$ cat src/rtl/hs_stream_fifo.sv
// hs_stream_fifo: valid/ready stream buffer, DEPTH-entry first-word-fall-through
// FIFO with registered head, occupancy count, almost-full flag and flush.
//
// Ports:
//   clk          rising-edge clock
//   rst          asynchronous reset, active-low
//   flush        synchronous clear of contents (wins over push/pop)
//   s_valid      upstream word available
//   s_ready      FIFO can accept a word (registered)
//   s_data       upstream payload
//   m_valid      head word available (registered)
//   m_ready      downstream accepts head word
//   m_data       head payload (registered)
//   count        occupancy, 0..DEPTH
//   almost_full  count >= AF_LEVEL (registered)
//   overflow_err sticky: s_valid withdrawn while stalled
module hs_stream_fifo #(
    parameter int DATA_W   = 8,
    parameter int DEPTH    = 16,
    parameter int AF_LEVEL = 12
) (
    input  logic                     clk,
    input  logic                     rst,
    input  logic                     flush,
    input  logic                     s_valid,
    output logic                     s_ready,
    input  logic [DATA_W-1:0]        s_data,
    output logic                     m_valid,
    input  logic                     m_ready,
    output logic [DATA_W-1:0]        m_data,
    output logic [$clog2(DEPTH):0]   count,
    output logic                     almost_full,
    output logic                     overflow_err
);

    localparam int AW = $clog2(DEPTH);
    localparam int PW = AW + 1;

    logic [DATA_W-1:0] mem [DEPTH];

    logic [PW-1:0] wr_ptr;
    logic [PW-1:0] rd_ptr;
    logic [PW-1:0] wr_ptr_n;
    logic [PW-1:0] rd_ptr_n;
    logic [PW-1:0] cnt_n;
    logic [PW-1:0] cnt_ap;

    logic push;
    logic pop;
    logic full;
    logic empty;
    logic stall_q;

    assign push  = s_valid & s_ready;
    assign pop   = m_valid & m_ready;

    // MSB of each pointer is the wrap bit
    assign full  = (wr_ptr[AW-1:0] == rd_ptr[AW-1:0]) &&
                   (wr_ptr[AW] != rd_ptr[AW]);
    assign empty = (wr_ptr == rd_ptr);

    // Pointer difference is always 0..DEPTH, so it cannot saturate
    assign count = wr_ptr - rd_ptr;

    always_comb begin
        wr_ptr_n = wr_ptr + PW'(push);
        rd_ptr_n = rd_ptr + PW'(pop);
        cnt_ap   = count - PW'(pop);
        cnt_n    = wr_ptr_n - rd_ptr_n;
    end

    // Storage has no reset; contents are don't-care until written
    always_ff @(posedge clk) begin
        if (push && !flush) begin
            mem[wr_ptr[AW-1:0]] <= s_data;
        end
    end

    always_ff @(posedge clk or negedge rst) begin
        if (!rst) begin
            wr_ptr       <= '0;
            rd_ptr       <= '0;
            s_ready      <= 1'b0;
            m_valid      <= 1'b0;
            m_data       <= '0;
            almost_full  <= 1'b0;
        end else if (flush) begin
            wr_ptr       <= '0;
            rd_ptr       <= '0;
            s_ready      <= 1'b1;
            m_valid      <= 1'b0;
            almost_full  <= 1'b0;
        end else begin
            wr_ptr      <= wr_ptr_n;
            rd_ptr      <= rd_ptr_n;
            s_ready     <= (cnt_n != PW'(DEPTH));
            m_valid     <= (cnt_n != '0);
            almost_full <= (cnt_n >= PW'(AF_LEVEL));
            // Head is refreshed every edge while non-empty. If the FIFO
            // drains to nothing but a word arrives this edge, that word
            // is not in memory yet, so take it straight from s_data.
            if (cnt_n != '0) begin
                if (cnt_ap == '0) begin
                    m_data <= s_data;
                end else begin
                    m_data <= mem[rd_ptr_n[AW-1:0]];
                end
            end
        end
    end

    // A producer that withdraws a stalled word has broken the handshake
    always_ff @(posedge clk or negedge rst) begin
        if (!rst) begin
            stall_q      <= 1'b0;
            overflow_err <= 1'b0;
        end else begin
            stall_q <= s_valid & ~s_ready;
            if (stall_q && !s_valid) begin
                overflow_err <= 1'b1;
            end
        end
    end

`ifndef SYNTHESIS
    always_ff @(posedge clk) begin
        if (rst && !flush) begin
            assert (!(push && full))
                else $error("hs_stream_fifo: push while full");
            assert (!(pop && empty))
                else $error("hs_stream_fifo: pop while empty");
        end
    end
`endif

endmodule

$ cat config.mk
export PLATFORM = asap7
export DESIGN_NAME = hs_stream_fifo
export DESIGN_NICKNAME = d
export VERILOG_FILES = /design/src/rtl/hs_stream_fifo.sv
export SDC_FILE = /design/constraint.sdc
export NUM_CORES = 1
export LEC_CHECK = 0
export ABC_AREA = 1
export BUFFER_PORTS_ARGS = -buffer_cell BUFx2_ASAP7_75t_R
export CAP_MARGIN = 20
export CORE_MARGIN = 1.5
export CORE_UTILIZATION = 59
export CORNER = BC
export DETAILED_ROUTE_END_ITERATION = 8
export PLACE_DENSITY = 0.74
export SKIP_LAST_GASP = 1
export SLEW_MARGIN = 20
export SYNTH_ARGS = -nofsm -noshare
export SYNTH_HDL_FRONTEND = slang
export SYNTH_SLANG_ARGS = --single-unit
$ cat constraint.sdc
# times in ps, capacitances in fF
create_clock -name clk -period 470 [get_ports clk]
set_clock_uncertainty 20 [all_clocks]
set_input_delay 23.5 -clock clk [delete_from_list [all_inputs] [get_ports clk]]
set_output_delay 23.5 -clock clk [all_outputs]
set_load 1 [all_outputs]
=== Yosys cells after proc, flatten, opt, wreduce, memory -nomap -nowiden ===
Memories as Yosys holds them, arrays and structs flattened.
Cells that the tools add are included.
Widths: inputs -> output; s select.

* $add $sub $neg: 5
* Order comparisons: 1
* Equal/unequal tests: 1
* Muxes and demuxes: 8
* Bitwise gates (word level): 5
* Reductions and logical operators: 7

{| class="wikitable"
|+ Operator list
! cell !! count
|-
| $add 5x1->5 || 2
|-
| $mux 5 || 2
|-
| $sub 5x5->5 || 2
|-
| $mux 8 || 1
|-
| $ge 5x4->1 const B || 1
|-
| $logic_not 5->1 || 1
|-
| $mux 1 || 5
|-
| $ne 5x5->1 const B || 1
|-
| $reduce_bool 5->1 || 1
|-
| $sub 5x1->5 || 1
|-
| $and 1x1->1 || 3
|-
| $logic_and 1x1->1 || 2
|-
| $logic_not 1->1 || 2
|-
| $not 1->1 || 2
|-
| $reduce_and 2->1 || 1
|}

* Bits in registers: 23
* Memory bits (writable): 128
* Input bits: 13
* Output and inout bits: 17
* Word-level logic and storage cells: 36
* Memories: 1

{| class="wikitable"
|+ Memories
! memory !! depth !! bits a word !! rd ports !! clocked after Yosys merged registers in !! wr ports !! line !! text
|-
| mem || 16 || 8 || 1 || 0 || 1 || 39 || <nowiki>logic [DATA_W-1:0] mem [DEPTH];</nowiki>
|}

=== Logic depth before layout (Yosys ltp) ===
* Depth after elaboration: 5
* Gate-level depth with buffers: 17
* Gate-level depth less buffers: 15

=== Worst setup path before layout ===
No wires, ideal clock.

* Path type: register to register
* Start point: register wr_ptr[0]
* End point: register m_data[0]
* Library setup time: 15.0 ps
* Data arrival time: 332.6 ps
* Required time: 435.0 ps
* Path slack: 102.4 ps
* Stages on the path, launching flop included: 18
* Buffers on the path: 2
* Clock period less this slack: 367.6 ps
* Cells stage by stage: DFFASRHQNx1 INVx1 NOR2x1 FAx1 INVx1 FAx1 INVx1 FAx1 XOR2x2 XOR2x2 AND3x1 BUFx2 AND2x2 BUFx2 AOI21x1 AOI21x1 NAND2x2 NAND2x2

* Word-level cells in the longest chain between the ends: 4
* Elaborated cells between the ends (all ways): 8
* Those cells by class: add/sub: 4; mux: 1; reduce/logical: 3

{| class="wikitable"
|+ Ends and longest elaborated chain
! element !! line !! text
|-
| start, declared || 41 || <nowiki>logic [PW-1:0] wr_ptr;</nowiki>
|-
| start signal, assigned || 94 || <nowiki>wr_ptr <= wr_ptr_n;</nowiki>
|-
| $sub 5x5->5 / $add 5x1->5 (equally long branches) || 63, 66 ||
|-
| $sub 5x1->5 / $sub 5x5->5 (equally long branches) || 68, 69 ||
|-
| $logic_not 5->1 / $reduce_bool 5->1 (equally long branches) || 103, 102 ||
|-
| $mux 8 / $reduce_and 2->1 (equally long branches) || -- ||
|-
| end signal, assigned || 104 || <nowiki>m_data <= s_data;</nowiki>
|-
| end signal, assigned || 106 || <nowiki>m_data <= mem[rd_ptr_n[AW-1:0]];</nowiki>
|-
| end, declared || 30 || <nowiki>output logic [DATA_W-1:0] m_data,</nowiki>
|}

Several ways; a longest one is shown, not always the timed one.
A chain may end at the register's enable or synchronous reset.

=== Final worst setup path ===
* Start point: register wr_ptr[0]
* End point: register m_data[4]

Same word-level chain as after synthesis.

==> results by group <==
Status
  • Status: finished clean

Drt
  • Vias: 7839
  • DRT iter0 DRCs: 161
  • Drt drc: 0
  • Routed WL: 2220 um
  • Wire per inst: 1.91 um
  • DR vias/cell: 6.76
  • Final ANT Viol Nets: 0
  • DR pass1 iterations: 4

Timing
  • # setup viols final: 0
  • Max Slew Vio Count: 0
  • RSZ-0062 raised after global routing: no
  • Minimum clock period: 381 ps
  • Setup TNS: 0 ps
  • Max Clk Rate: 2.62 GHz
  • Final Hold Viols: 0
  • Relative slew slack: 0.517
  • Period utilization: 0.811
  • Worst Tran Pin Value: 154 ps

Logic synthesis
  • Netlist cell types: 28
  • Syn Inst Count: 972
  • Mapped Area: 119 sq um
  • YS warnings: 1
  • Seq cells post-synth: 151
  • Yosys top cell by area: DFFHQNx1
  • Largest cells by area after synthesis: DFFHQNx1, NOR2x1, AO21x1
  • Sequential share of the synthesized area: 0.388
  • Syn Area/Cell: 0.122 sq um
  • Post-synth top area share: 0.314

Setup path
  • CP Launch Type: flip-flop
  • Crit Path Category: flip-flop to flip-flop
  • Req. time, crit path: 496 ps
  • CP Capture Type: flip-flop
  • Worst EP arrival: 407 ps
  • Crit Path Max Fanout: 9

Pwr
  • Leak Pwr: 81.6 nW
  • Peak supply drop: 4.93 mV
  • PD cells: 15100 mW/mm^2

Cells and area
  • Share of layout cells above drive strength 1: 0.206
  • P&R area growth vs syn: 11.3%
  • Fin nets: 1059
  • Post-layout util: 0.666
  • Antenna Cells: 0

GRT
  • Total track usage: 0.0924
  • GR Overflow Total: 0
  • Vias in the first global route: 7033
  • First-pass GRT wire length: 3520 um
  • Largest net degree at the start of global routing: 57

CTS
  • CTS H-tree depth: 4
  • Worst-path clk slew: 17 ps
  • Clock insertion delay at the later pin of the skew report: 69 ps
  • Clk root buf: BUFx4
  • Clk buf depth: 2
  • Post-CTS setup buffers: 0
  • CTS tree: done
  • Clock buffer count from CTS: 17
  • Clk sinks: 151

Die
  • DIE AREA: 295 sq um
  • Core area: 199 sq um
  • Ports: 30
  • Chip Width: 17.2 um
  • Chip height: 17.2 um
  • Initial Utilization: 0.598
  • Site Rows: 52

Run
  • Max-Cap Viols: 0

Hold path
  • Hold Path Class: primary input to flip-flop

Place
  • Final HPWL DP: 1460 um
  • Routability cong.: 0.579
  • I/O Buffers: 29
[cell type report]
| cell class | count | area (sq um) |
|---|---|---|
| timing repair buffer | 81 | 6.09 |
| fill | 1070 | 66.4 |
| clock buffer | 21 | 4.91 |
| inverter | 166 | 7.38 |
| tie | 23 | 1.01 |
| clock inverter | 11 | 2.52 |
| sequential | 151 | 46.0 |
| tap | 104 | 3.03 |
| multi-input combinational | 602 | 61.2 |
[power breakdown]
group	total [mW]	switching, mW	internal (mW)
logic	0.813	0.492	0.322
registers	0.621	0.0273	0.593
clock network	0.556	0.234	0.323
total	1.99	0.752	1.24
[synthesized netlist by cell type]
master,n
NAND2x1,74
INVx3,1
AOI21x1,52
XOR2x2,12
NOR2x2,2
DFFASRHQNx1,23
NAND3x2,1
BUFx3,4
DFFHQNx1,128
NAND3x1,13
BUFx6f,1
XOR2x1,2
BUFx2,46
XNOR2x1,2
OAI21x1,66
NOR2x1,142
INVx2,6
OA21x2,52
NOR3x2,1
AND2x2,8
AO21x1,136
INVx1,159
BUFx12f,1
AND3x1,14
MAJx2,1
NAND2x2,20
FAx1,4
TIEHIx1,1
[placed cells by master (no fill, tap or decap)]
master / n
INVx6: 1
BUFx3: 3
NAND3x2: 1
OAI21x1: 66
NAND2x1: 74
NOR2x1: 142
INVx1: 159
INVx8: 1
BUFx6f: 2
XNOR2x1: 2
DFFASRHQNx1: 23
OA21x2: 52
CKINVDCx5p33: 4
AND2x2: 8
AOI21x1: 52
XOR2x1: 2
CKINVDCx8: 1
BUFx4: 1
INVx3: 1
NOR2x2: 2
AO21x1: 136
BUFx2: 76
AND3x1: 14
NAND2x2: 20
INVx5: 3
INVx2: 6
FAx1: 4
BUFx12: 1
MAJx2: 1
TIEHIx1: 23
NOR3x2: 1
BUFx24: 3
CKINVDCx6p67: 1
NAND3x1: 13
BUFx10: 16
DFFHQNx1: 128
XOR2x2: 12
[logic make-up after synthesis]
logic type      count (synthesis)  synth area share
compound gates                306             0.261
simple gates                  275             0.225
buf+inv                       218            0.0967
flops                         151             0.388
xor+xnor                       16            0.0221
fa+ha+maj                       5           0.00798
other cells                     1          0.000368
[final timing paths]
kind | startpoint | end | slack [ps] | cells after the start
worst max-delay path | wr_ptr[0]$_DFF_PN0_ | m_data[4]$_DFFE_PN0P_ | 89 | 15
worst min-delay path | s_data[3] | mem[11][3]$_DFFE_PP_ | 2 | 6
worst max register to register | wr_ptr[0]$_DFF_PN0_ | m_data[4]$_DFFE_PN0P_ | 89 | 15
worst min register to register | mem[15][4]$_DFFE_PP_ | mem[15][4]$_DFFE_PP_ | 25 | 2
max in group asynchronous | rst | m_data[3]$_DFFE_PN0P_ | 398 | 6
min in group asynchronous | rst | rd_ptr[3]$_DFF_PN0_ | 6 | 6
[registers in the layout (all words and copies together) (netlist names)]
signal and count:
almost_full 1, m_data 8, m_valid 1, mem 128, overflow_err 1, rd_ptr 5
s_ready 1, stall_q 1, wr_ptr 5
[metal layers]
layer	part of all wire	vias to the layer above	wire length, um	track usage
M1	-	3147	-	-
M2	0.42	4302	923	0.223
M3	0.48	357	1060	0.184
M4	0.089	33	197	0.0267
M5	0.014	0	31	0.0159
M6	0	0	0	0
M7	0	-	0	0
[per-stage QoR]
step	cells	setup WS, ps	power [mW]	cell area (sq um)	hold WS, ps
6_report	1159	89.0	1.99	132	2.47
5_1_grt	1159	76.0	2.05	132	0.595
2_1_floorplan	994	102	1.38	120	-13.4
4_1_cts	1159	89.0	1.99	132	0.265
3_3_place_gp	1080	97.5	1.44	121	15.4
3_5_place_dp	1080	91.3	1.44	121	15.8
[what timing repair did]
action                                 in CTS  in global routing
hold buffers                               47                  0
gates resized for setup                     0                  0
endpoints found under the hold margin      45                  0
[worst max-delay path: stages (launching register included)]
cell	delay (ps)
DFFASRHQNx1	59
INVx1	23
NOR2x1	14
FAx1	19
INVx1	13
FAx1	17
INVx1	13
FAx1	18
XOR2x2	29
XOR2x2	24
AND3x1	35
AND2x2	34
AOI21x1	12
AOI21x1	14
NAND2x2	9
NAND2x2	10
Power figures use the tool's default switching activity.
